**config.mk**
```make
export PLATFORM = ihp-sg13g2
export DESIGN_NAME = cnn_input_sequencer
export DESIGN_NICKNAME = d
export VERILOG_FILES = /design/src/rtl/cnn_input_sequencer.sv
export SDC_FILE = /design/constraint.sdc
export NUM_CORES = 1
export LEC_CHECK = 0
export ABC_AREA = 1
export BUFFER_PORTS_ARGS = -buffer_cell sg13g2_buf_2
export CAP_MARGIN = 20
export CORE_AREA = 22 22 177 180
export DETAILED_ROUTE_END_ITERATION = 10
export DIE_AREA = 0 0 199 202
export GPL_TIMING_DRIVEN = 0
export HOLD_SLACK_MARGIN = 0.02
export PLACE_DENSITY = 0.85
export SYNTH_ARGS = -nofsm -noshare
export SYNTH_HDL_FRONTEND = slang
export SYNTH_SLANG_ARGS = --single-unit
export TNS_END_PERCENT = 1
```
**constraint.sdc**
```tcl
create_clock -name clk -period 1.95 [get_ports clk]
set_input_delay 0.195 -clock clk [delete_from_list [all_inputs] [get_ports clk]]
set_output_delay 0.195 -clock clk [all_outputs]
set_load 0.1 [all_outputs]
```
**src/rtl/cnn_input_sequencer.sv**
```systemverilog
// cnn_input_sequencer: loads one set of DNN weight rows from the host stream,
// replays them gap-free onto the top's weight bus, forwards one image of
// pixels under downstream backpressure, then waits for the network to finish.
//
// state     | meaning
// IDLE      | waiting for start; counters held at zero
// LOAD_W    | accepting NumWeightRows host words into the row buffer
// EMIT_W    | replaying buffered rows, one per cycle, no gaps
// STREAM_PX | forwarding ImageWidth^2 pixels through a one-entry output register
// WAIT_DONE | waiting for net_done, then pulsing done
module cnn_input_sequencer #(
  parameter int BitSize       = 4,
  parameter int ImageWidth    = 8,
  parameter int MaxNumNerves  = 4,
  parameter int M_W_BitSize   = 4,
  parameter int NumWeightRows = 8
) (
  input  logic                                     clk,
  input  logic                                     res,
  input  logic                                     start,
  input  logic                                     reuse_w,
  input  logic                                     s_valid,
  output logic                                     s_ready,
  input  logic [MaxNumNerves*M_W_BitSize-1:0]      s_data,
  output logic [MaxNumNerves-1:0][M_W_BitSize-1:0] w_data,
  output logic                                     w_valid,
  output logic                                     px_valid,
  output logic [BitSize-1:0]                       px_data,
  input  logic                                     px_ready,
  input  logic                                     net_done,
  output logic                                     busy,
  output logic                                     done
);

  localparam int DW   = MaxNumNerves * M_W_BitSize;
  localparam int NPX  = ImageWidth * ImageWidth;
  localparam int WCW  = $clog2(NumWeightRows + 1);
  localparam int PCW  = $clog2(NPX + 1);
  localparam int IDXW = (NumWeightRows > 1) ? $clog2(NumWeightRows) : 1;

  localparam logic [WCW-1:0] NROWS = WCW'(NumWeightRows);
  localparam logic [WCW-1:0] WONE  = WCW'(1);
  localparam logic [PCW-1:0] NPIX  = PCW'(NPX);
  localparam logic [PCW-1:0] PONE  = PCW'(1);

  typedef enum logic [2:0] {
    IDLE      = 3'd0,
    LOAD_W    = 3'd1,
    EMIT_W    = 3'd2,
    STREAM_PX = 3'd3,
    WAIT_DONE = 3'd4
  } state_t;

  state_t             state_q, state_d;
  logic [WCW-1:0]     wcnt_q, wcnt_d;
  logic [WCW-1:0]     rcnt_q, rcnt_d;
  logic [PCW-1:0]     pcnt_in_q, pcnt_in_d;
  logic [PCW-1:0]     pcnt_out_q, pcnt_out_d;
  logic               w_loaded_q, w_loaded_d;
  logic               w_valid_q, w_valid_d;
  logic [DW-1:0]      w_data_q, w_data_d;
  logic               px_valid_q, px_valid_d;
  logic [BitSize-1:0] px_data_q, px_data_d;
  logic               done_q, done_d;

  logic [DW-1:0]      wbuf_q [NumWeightRows];
  logic               wr_en;
  logic               host_acc;
  logic               px_xfer;

  // Host ready: always open while loading, gated by pixel budget and output slot while streaming.
  always_comb begin
    s_ready = 1'b0;
    if (state_q == LOAD_W) begin
      s_ready = 1'b1;
    end else if (state_q == STREAM_PX) begin
      s_ready = (pcnt_in_q < NPIX) && (!px_valid_q || px_ready);
    end
  end

  assign host_acc = s_valid && s_ready;
  assign px_xfer  = px_valid_q && px_ready;

  // Next-state and datapath updates for every state.
  always_comb begin
    state_d    = state_q;
    wcnt_d     = wcnt_q;
    rcnt_d     = rcnt_q;
    pcnt_in_d  = pcnt_in_q;
    pcnt_out_d = pcnt_out_q;
    w_loaded_d = w_loaded_q;
    w_valid_d  = 1'b0;
    w_data_d   = '0;
    px_valid_d = px_valid_q;
    px_data_d  = px_data_q;
    done_d     = 1'b0;
    wr_en      = 1'b0;

    case (state_q)
      IDLE: begin
        wcnt_d     = '0;
        rcnt_d     = '0;
        pcnt_in_d  = '0;
        pcnt_out_d = '0;
        px_valid_d = 1'b0;
        if (start) begin
          state_d = (reuse_w && w_loaded_q) ? EMIT_W : LOAD_W;
        end
      end
      LOAD_W: begin
        if (host_acc) begin
          wr_en  = 1'b1;
          wcnt_d = wcnt_q + WONE;
          if (wcnt_q == NROWS - WONE) begin
            // Row 0 goes out on the very next cycle; with a single-row set it is
            // the word being written right now, so take it straight from the bus.
            w_loaded_d = 1'b1;
            state_d    = EMIT_W;
            w_valid_d  = 1'b1;
            w_data_d   = (wcnt_q == '0) ? s_data : wbuf_q[0];
            rcnt_d     = WONE;
          end
        end
      end
      EMIT_W: begin
        if (rcnt_q < NROWS) begin
          w_valid_d = 1'b1;
          w_data_d  = wbuf_q[rcnt_q[IDXW-1:0]];
          rcnt_d    = rcnt_q + WONE;
        end else begin
          state_d = STREAM_PX;
        end
      end
      STREAM_PX: begin
        if (host_acc) begin
          px_valid_d = 1'b1;
          px_data_d  = s_data[BitSize-1:0];
          pcnt_in_d  = pcnt_in_q + PONE;
        end else if (px_xfer) begin
          px_valid_d = 1'b0;
        end
        if (px_xfer) begin
          pcnt_out_d = pcnt_out_q + PONE;
          if (pcnt_out_q == NPIX - PONE) begin
            px_valid_d = 1'b0;
            state_d    = WAIT_DONE;
          end
        end
      end
      WAIT_DONE: begin
        if (net_done) begin
          done_d  = 1'b1;
          state_d = IDLE;
        end
      end
      default: state_d = IDLE;
    endcase
  end

  // Control and output registers; reset aborts any operation and forgets the weights.
  always_ff @(posedge clk or posedge res) begin
    if (res) begin
      state_q    <= IDLE;
      wcnt_q     <= '0;
      rcnt_q     <= '0;
      pcnt_in_q  <= '0;
      pcnt_out_q <= '0;
      w_loaded_q <= 1'b0;
      w_valid_q  <= 1'b0;
      w_data_q   <= '0;
      px_valid_q <= 1'b0;
      px_data_q  <= '0;
      done_q     <= 1'b0;
    end else begin
      state_q    <= state_d;
      wcnt_q     <= wcnt_d;
      rcnt_q     <= rcnt_d;
      pcnt_in_q  <= pcnt_in_d;
      pcnt_out_q <= pcnt_out_d;
      w_loaded_q <= w_loaded_d;
      w_valid_q  <= w_valid_d;
      w_data_q   <= w_data_d;
      px_valid_q <= px_valid_d;
      px_data_q  <= px_data_d;
      done_q     <= done_d;
    end
  end

  // Weight row buffer; contents are only meaningful once w_loaded is set.
  always_ff @(posedge clk) begin
    if (wr_en) begin
      wbuf_q[wcnt_q[IDXW-1:0]] <= s_data;
    end
  end

  assign w_data   = w_data_q;
  assign w_valid  = w_valid_q;
  assign px_valid = px_valid_q;
  assign px_data  = px_data_q;
  assign busy     = (state_q != IDLE);
  assign done     = done_q;

endmodule

```
==> run_results.csv, run 1 <==
group,metric,value,unit
status,outcome,"finished, violations left",
status,violations,"fanout limit",
floorplan,start_util,0.626,
critical_path,start_kind,"register",
cts,clk_path_buf_depth,3,
hold_path,holdCritPathClass,"primary input to register",
synth,ys_seq_area_frac,0.579,
critical_path,path_max_fanout,8,
route,wl,36200,um
timing,fin_skew,7.36,ps
critical_path,path_common_cell,"buf_1",
route,wl_metal2,16300,um
timing,slew_headroom,0.843,
cts,ctsHoldBuffers,1,
timing,rsz0062_at_grt,"false",
global_routing,antenna_found_initial,0,
route,num_vias,7695,
floorplan,dieArea,0.0402,mm2
timing,max_freq,543,MHz
layout,drive_gt1_frac,0.116,
global_routing,busiest_layer,"Metal2",
timing,drv_slew,0,
timing,whs,67.3,ps
global_routing,use_metal4,0.0114,
floorplan,core,0.0240,mm2
critical_path,slowest_stage,"buf_1",
critical_path,crit_arrival,2090,ps
synth,synth_top_area_frac,0.579,
floorplan,fp.dieH,202,um
placed_design,place.gp.congestion,0.495,
cts,htreeDepth,5,
floorplan,num_rows,41,
route,first_iter_violations,744,
synth,ys_types,23,
critical_path,cp-end-kind,"register",
timing,setup_viol,0,
route,wl_metal4,3590,um
route,drc,0,
cts,numCtsBuffers,49,
timing,layout_min_cycle_time,1840,ps
timing,finalHoldViolCount,0,
synth,synth-seq-cells,177,
layout,diodes,0,
synth,synth_compound_area_frac,0.133,
job,drv_cap,0,
cts,cts_resized,0,
power_and_ir_drop,p_leak,473,nW
cts,cts_tree,"built",
synth,netlist_area,0.0150,mm2
critical_path,cp.required,2200,ps
layout,area_growth,22.5,%
synth,synth.avg_cell_area,16.3,um2
synth,synth_mux_area_frac,0,
power_and_ir_drop,peakVddDrop,16.3,mV
timing,period_share,0.945,
synth,syn_inst,921,
global_routing,grt_max_degree,17,
synth,synth_comb_area_leader,"simple AND/OR/NAND/NOR gates",
synth,ys_warn_count,1,
synth,synth_xor_area_frac,0,
route,first_pass_iters,5,
route,wl_metal3,16100,um
route,ant_nets,0,
synth,synth_area_leader_cell,"dfrbpq_1",
global_routing,first_global_vias,7471,
global_routing,grt.total_usage,0.121,
global_routing,grtUsagemetal2,0.291,
layout,final_cell_mix,"nand2_1 (188), dfrbpq_1 (177), o21ai_1 (148), tiehi (128), nand3_1 (88)",
route,vias_per_cell,6.31,
timing,tns,0,ps
floorplan,ios,48,
cts,cts_setup_buffers,0,
timing,tightest_slew,394,ps
critical_path,path_class,"register to register",
critical_path,crit_chain,"buf_2 -> buf_1 -> nand2_1 -> inv_1 -> buf_1 -> buf_1 -> a22oi_1 -> nand3_1 -> nand3_1 -> nand2_1",
timing,drv_fanout,1,
placed_design,io_buffers,46,
global_routing,grt_pass1_wl,54600,um
synth,synthSimpleGateAreaFrac,0.233,
global_routing,grt_overflow,0,
floorplan,die_x,199,um
global_routing,metal3_usage,0.193,
layout,final_nets,1229,
cts,path_clk_slew,30,ps
layout,final_common_cell,"nand2_1",
synth,synth.area.top_cells,"dfrbpq_1 (58%), nand2_1 (9.1%), o21ai_1 (9.0%)",
route,avgRoutedWirePerCell,29.7,um
power_and_ir_drop,power.density,810,mW/mm2
cts,ctsRootBufferMaster,"buf_8",
cts,clk_latency,380,ps
cts,cts_sinks,177,
floorplan,taps,0,
critical_path,max_stage_delay,280,ps
placed_design,dp_hpwl,27200,um
power_and_ir_drop,p_total,14.9,mW
-- cell families (layout without fill, tap and decap cells) --
family	after synthesis	after routing
AND/OR/NAND/NOR	428	428
AO/OA/AOI/OAI	215	215
other	1	128
buffers and inverters	100	271
flip-flops	177	177
-- where the power goes --
part	internal, mW	switching [mW]	total [mW]
clock network	2.46	1.20	3.66
registers	6.82	0.484	7.31
logic	1.17	2.74	3.91
total	10.5	4.42	14.9
-- registers in the layout, indices dropped and copies added (netlist names) --
signal      flops
wcnt_q          4
state_q         3
w_valid         1
rcnt_q          4
px_valid        1
w_data         16
w_loaded_q      1
wbuf_q        128
pcnt_out_q      7
done            1
px_data         4
pcnt_in_q       7
-- per-stage QoR --
step	util	setup WS, ps	area, um2	instances
after detailed placement	0.700	218	16800	1154
final	0.767	108	18400	1219
after floorplan	-	599	15900	1048
after CTS	0.767	212	18400	1219
after global placement	0.681	257	16300	1094
after global routing	0.767	69.4	18400	1219
-- cells in the mapped netlist --
master	count
nor2_1	52
buf_2	9
nand2b_1	66
tiehi	1
nand3b_1	1
nor2_2	8
inv_2	2
o21ai_1	148
buf_8	3
nor2b_1	7
nor4_1	1
buf_1	24
nor3_1	7
nand2_2	7
a21o_1	1
nand4_1	3
a21oi_1	47
nand3_1	88
buf_4	17
dfrbpq_1	177
inv_1	45
nand2_1	188
a22oi_1	19
-- cell type report --
class,instances,area [um2]
Buffer,53,573
Clock buffer,49,1500
Clock inverter,15,81.6
Fill cell,1015,5590
Inverter,47,259
Multi-Input combinational cell,643,5470
Sequential cell,177,8670
Tie cell,128,929
Timing Repair Buffer,107,869
-- critical path, delay by kind of cell (launching register included) --
family	cells	cell delay, ps
buf+inv	5	990
simple gates	4	460
compound gates	1	110
flops	1	170
-- final timing paths --
kind                                            from                         to  slack (ps)  depth (start not counted)
min in group asynchronous                        res        w_data[9]$_DFF_PP0_         270                          3
min reg2reg                pcnt_out_q[5]$_DFFE_PP0P_  pcnt_out_q[5]$_DFFE_PP0P_         280                          1
min                                        s_data[0]     wbuf_q[2][0]$_DFFE_PP_          70                          3
max                            rcnt_q[0]$_DFFE_PP0P_        w_data[1]$_DFF_PP0_         110                         10
max in group asynchronous                        res             done$_DFF_PP0_         870                          6
max reg2reg                    rcnt_q[0]$_DFFE_PP0P_        w_data[1]$_DFF_PP0_         110                         10
-- routing by layer --
layer	part of all wire	up-vias
Metal3	0.44	484
Metal5	0.0056	-
Metal1	-	3671
Metal2	0.45	3522
Metal4	0.099	18
Power figures use the tool's default switching activity.
==> run 2, diff against run 1 <==
- CORE_AREA: 22 22 177 180 -> 22 22 169 187
- DIE_AREA: 0 0 199 202 -> 0 0 191 209
- PLACE_DENSITY: 0.85 -> 0.86
==> run 2 against run 1 <==
The flow still finishes with violations (fanout limit); via count barely moved; core utilization is 0.32 points higher; global-route usage about the same; design area is essentially flat; first-iteration DRC count fell by 9.7%; combinational power down 1%; register-to-register slack got worse by 20 ps; sequential share of layout area hardly changed; power shrank 0.43%; largest power group unchanged; highest routed layer unchanged.
==> run_results.csv, run 2 (same netlist as run 1, synthesis figures left out) <==
group,metric,value,unit
status,outcome,"finished, violations left",
status,violations,"fanout limit",
global_routing,busiest_layer,"Metal2",
timing,finalHoldViolCount,0,
timing,drv_slew,0,
layout,largest_reg_flops,128,
cts,cts_sinks,177,
cts,ctsHoldBuffers,1,
timing,slew_headroom,0.807,
route,vias_per_cell,6.30,
placed_design,io_buffers,46,
layout,final_common_cell,"nand2_1",
cts,htreeDepth,5,
power_and_ir_drop,p_total,14.8,mW
route,ant_nets,0,
timing,period_share,0.956,
power_and_ir_drop,p_leak,474,nW
timing,max_freq,537,MHz
critical_path,path_max_fanout,8,
timing,layout_min_cycle_time,1860,ps
cts,ctsRootBufferMaster,"buf_8",
critical_path,r2r-start,"rcnt_q[0]$_DFFE_PP0P_",
global_routing,metal3_usage,0.178,
route,wl,36100,um
global_routing,use_metal4,0.0145,
layout,utilization,0.770,
timing,tightest_slew,483,ps
critical_path,crit_start,"rcnt_q[0]$_DFFE_PP0P_",
floorplan,fp.dieH,209,um
layout,final_cell_mix,"nand2_1 (188), dfrbpq_1 (177), o21ai_1 (148), tiehi (128), nand3_1 (88)",
global_routing,first_global_vias,7377,
floorplan,start_util,0.628,
timing,drv_fanout,1,
global_routing,grt_overflow,0,
route,num_vias,7694,
cts,cts_resized,0,
timing,setup_viol,0,
route,drc,0,
critical_path,crit_arrival,2110,ps
global_routing,grt.total_usage,0.121,
power_and_ir_drop,peakVddDrop,19.9,mV
critical_path,start_kind,"register",
floorplan,taps,0,
cts,numCtsBuffers,49,
hold_path,holdCritPathClass,"primary input to register",
placed_design,pre_cts_ws,243,ps
critical_path,path_class,"register to register",
critical_path,rrSetupSlack,90,ps
critical_path,cp.required,2200,ps
layout,area_growth,22.6,%
floorplan,core,0.0239,mm2
hold_path,min_path_cells,3,
power_and_ir_drop,power.density,806,mW/mm2
timing,setup_slack,86.1,ps
cts,clk_latency,380,ps
hold_path,hold_start,"s_data[1]",
timing,fin_skew,4.64,ps
cts,clk_path_buf_depth,3,
global_routing,antenna_found_initial,0,
timing,whs,64.4,ps
floorplan,die_x,191,um
route,first_iter_violations,672,
placed_design,dp_hpwl,27000,um
global_routing,grtUsagemetal2,0.305,
timing,rsz0062_at_grt,"false",
layout,drive_gt1_frac,0.115,
cts,cts_tree,"built",
critical_path,reg2reg_depth,10,
floorplan,ios,48,
route,avgRoutedWirePerCell,29.6,um
placed_design,place.gp.congestion,0.485,
cts,path_clk_slew,30,ps
layout,final_nets,1231,
timing,tns,0,ps
cts,cts_setup_buffers,0,
route,first_pass_iters,5,
layout,diodes,0,
global_routing,grt_max_degree,17,
critical_path,cp-end-kind,"register",
global_routing,grt_pass1_wl,54100,um
hold_path,holdPathEnd,"wbuf_q[2][1]$_DFFE_PP_",
floorplan,dieArea,0.0399,mm2
job,drv_cap,0,
floorplan,num_rows,43,
critical_path,r2r_end,"w_data[4]$_DFF_PP0_",
==> run 2: cell types whose count changed in the layout (fill, tap and decap cells not counted), sizes merged <==
cell | before | now
buf | 208 | 210
==> run 2: worst max-delay path by stage <==
stage                                   endpoint  slack, ps  cells past startpoint
after floorplan                          s_ready        600                      3
final                        w_data[4]$_DFF_PP0_         90                     10
after global routing         w_data[4]$_DFF_PP0_          8                     10
after global placement    px_data[2]$_DFFE_PP0P_        280                      2
after detailed placement     w_data[4]$_DFF_PP0_        240                     10
after CTS                    w_data[4]$_DFF_PP0_        180                     10
==> run 2: metal layers <==
metal / up-vias / wire, um
Metal2: 3491 / 17200
Metal5: - / 306
Metal1: 3677 / -
Metal4: 27 / 3800
Metal3: 499 / 14800
==> run 2: stage by stage <==
step,cell area [um2],cells
floorplan,15900,1048
global placement,16300,1094
detailed placement,16800,1156
CTS,18400,1221
global route,18400,1221
finish,18400,1221
==> run 2: where the power goes <==
part | internal, mW | switching [mW]
clock network | 2.46 | 1.20
registers | 6.82 | 0.469
logic | 1.17 | 2.69
total | 10.5 | 4.36
==> run 2: final cells by class <==
type	instances	area, um2
sequential	177	8670
clock inverter	15	81.6
fill	982	5500
inverter	47	259
buffer	53	573
clock buffer	49	1500
tie	128	929
multi-input combinational	643	5470
timing repair buffer	109	884
==> run 2: worst max-delay path: stages (launching register included) <==
cell      delay [ps]
dfrbpq_1         170
buf_2             90
buf_1            190
nand2_1          190
inv_1            230
buf_1            170
buf_1            240
a22oi_1          140
nand3_1          110
nand3_1          110
nand2_1           80
==> run 3, diff against run 2 <==
- CORE_AREA: 22 22 169 187 -> 22 22 182 201
- CTS_BUF_LIST: not set -> sg13g2_buf_16
- DIE_AREA: 0 0 191 209 -> 0 0 204 223
- PLACE_DENSITY: 0.86 -> 0.77
- clock period: 1.95 -> 1.6 ns (I/O delays scaled with it)
==> run 3 against run 2 <==
The flow finishes with violations (fanout limit, setup timing); design area increased by 4.5%; power is 34% higher; routed wire length increased by 2.6%; maximum frequency up 15%; die area grew 14%; global-route usage shrank 1.2 points; combinational power up 25%; sequential cell count unchanged; via count down 2.5%; critical endpoint is now w_data[3]$_DFF_PP0_; largest power group unchanged.
==> run_results.csv, run 3 (same netlist as run 1, synthesis figures left out) <==
group,metric,value,unit
critical_path,path_max_fanout,8,
floorplan,fp.dieH,223,um
floorplan,dieArea,0.0455,mm2
layout,final_nets,1228,
critical_path,cp-end-kind,"register",
critical_path,path_common_cell,"buf_1",
route,ant_nets,0,
critical_path,slowest_stage,"nand3_1",
global_routing,antenna_found_initial,0,
critical_path,crit_chain,"buf_1 -> buf_1 -> buf_1 -> buf_1 -> nand3_1 -> nand3_1 -> nand2_1",
floorplan,die_x,204,um
placed_design,io_buffers,46,
critical_path,path_class,"register to register",
status,outcome,"finished, violations left",
global_routing,grt.total_usage,0.109,
route,drc,0,
global_routing,grt_pass1_wl,53800,um
route,num_vias,7498,
layout,drive_gt1_frac,0.146,
critical_path,start_kind,"register",
placed_design,pre_cts_ws,-149,ps
cts,ctsHoldBuffers,0,
placed_design,dpl.cell_count,1154,
cts,path_clk_slew,20,ps
floorplan,core,0.0284,mm2
floorplan,taps,0,
floorplan,ios,48,
layout,largest_reg_flops,128,
route,first_pass_iters,4,
cts,numCtsBuffers,49,
route,first_iter_violations,474,
layout,final_cell_mix,"nand2_1 (188), dfrbpq_1 (177), o21ai_1 (148), tiehi (128), nand3_1 (88)",
power_and_ir_drop,p_leak,716,nW
timing,setup_viol,1,
layout,area_growth,28.2,%
floorplan,num_rows,47,
cts,cts_setup_buffers,0,
timing,rsz0062_at_grt,"true",
timing,slew_headroom,0.872,
critical_path,max_stage_delay,320,ps
timing,whs,47.3,ps
timing,drv_slew,0,
timing,period_share,1.01,
cts,cts_tree,"built",
global_routing,grt_overflow,0,
critical_path,path_delay_family,"buffers and inverters",
route,wl,37000,um
cts,clk_path_buf_depth,3,
timing,finalHoldViolCount,0,
power_and_ir_drop,p_total,19.9,mW
layout,register_area,0.00867,mm2
placed_design,place.gp.congestion,0.501,
critical_path,crit_buf_inv,4,
critical_path,cp.required,1770,ps
layout,final_common_cell,"nand2_1",
hold_path,holdCritPathClass,"primary input to register",
global_routing,grt_max_degree,17,
timing,setup_slack,-23.6,ps
timing,max_freq,616,MHz
cts,clk_latency,290,ps
layout,diodes,0,
route,avgRoutedWirePerCell,30.4,um
timing,fin_skew,10.4,ps
cts,cts_sinks,177,
route,vias_per_cell,6.16,
global_routing,first_global_vias,7152,
status,violations,"fanout limit, setup timing",
cts,htreeDepth,5,
power_and_ir_drop,peakVddDrop,19.1,mV
critical_path,crit_arrival,1800,ps
layout,nFillCells,1341,
layout,multiInputGateArea,0.00548,mm2
cts,ctsRootBufferMaster,"buf_16",
job,drv_cap,0,
timing,layout_min_cycle_time,1620,ps
timing,drv_fanout,1,
power_and_ir_drop,power.density,1030,mW/mm2
timing,tightest_slew,320,ps
critical_path,rrSetupSlack,-20,ps
placed_design,dp_hpwl,27900,um
floorplan,start_util,0.528,
layout,final_cell_count_no_fill,1218,
==> run 3: through the flow <==
stage / area [um2] / util / TNS, ps
6_report: 19200 / 0.676 / -23.6
5_1_grt: 19200 / 0.676 / -58.0
4_1_cts: 19100 / 0.672 / 0
3_5_place_dp: 16800 / 0.590 / -1000
3_3_place_gp: 16300 / 0.575 / -1500
2_1_floorplan: 15900 / - / 0
==> run 3: layout make-up <==
cell class                 instances  area share
inverter                          47      0.0137
clock inverter                    15     0.00425
tie                              128      0.0484
multi-input combinational        643       0.285
timing repair buffer             106      0.0511
clock buffer                      49       0.116
sequential                       177       0.451
buffer                            53      0.0299
==> run 3: timing repair <==
action / CTS / global route
gates resized for setup: 12 / 38
pin swaps: 0 / 4
setup endpoints to repair: 16 / 103
==> run 3: power breakdown <==
part,internal [mW],total [mW],switching [mW]
sequential,8.32,8.87,0.545
combinational,1.48,4.81,3.34
clock,4.46,6.19,1.73
total,14.3,19.9,5.61
==> run 3: metal layers <==
layer	global-route usage	vias up	wire [um]
Metal1	-	3665	-
Metal2	0.275	3471	18600
Metal3	0.158	355	15100
Metal4	0.0205	7	3360
Metal5	0	-	51
==> run 3: worst register-to-register path, stage delays in order, from the launching register on <==
cell and delay (ps):
dfrbpq_1 190, buf_1 130, buf_1 250, buf_1 190
buf_1 250, nand3_1 320, nand3_1 120, nand2_1 60
==> run 3: worst paths after layout <==
kind,from,to,cells after the start
min reg2reg,w_loaded_q$_DFFE_PP0P_,w_loaded_q$_DFFE_PP0P_,1
max reg2reg,rcnt_q[2]$_DFFE_PP0P_,w_data[3]$_DFF_PP0_,7
max in group asynchronous,res,pcnt_in_q[5]$_DFFE_PP0P_,5
min in group asynchronous,res,w_data[3]$_DFF_PP0_,2
min,net_done,done$_DFF_PP0_,3
max,rcnt_q[2]$_DFFE_PP0P_,w_data[3]$_DFF_PP0_,7
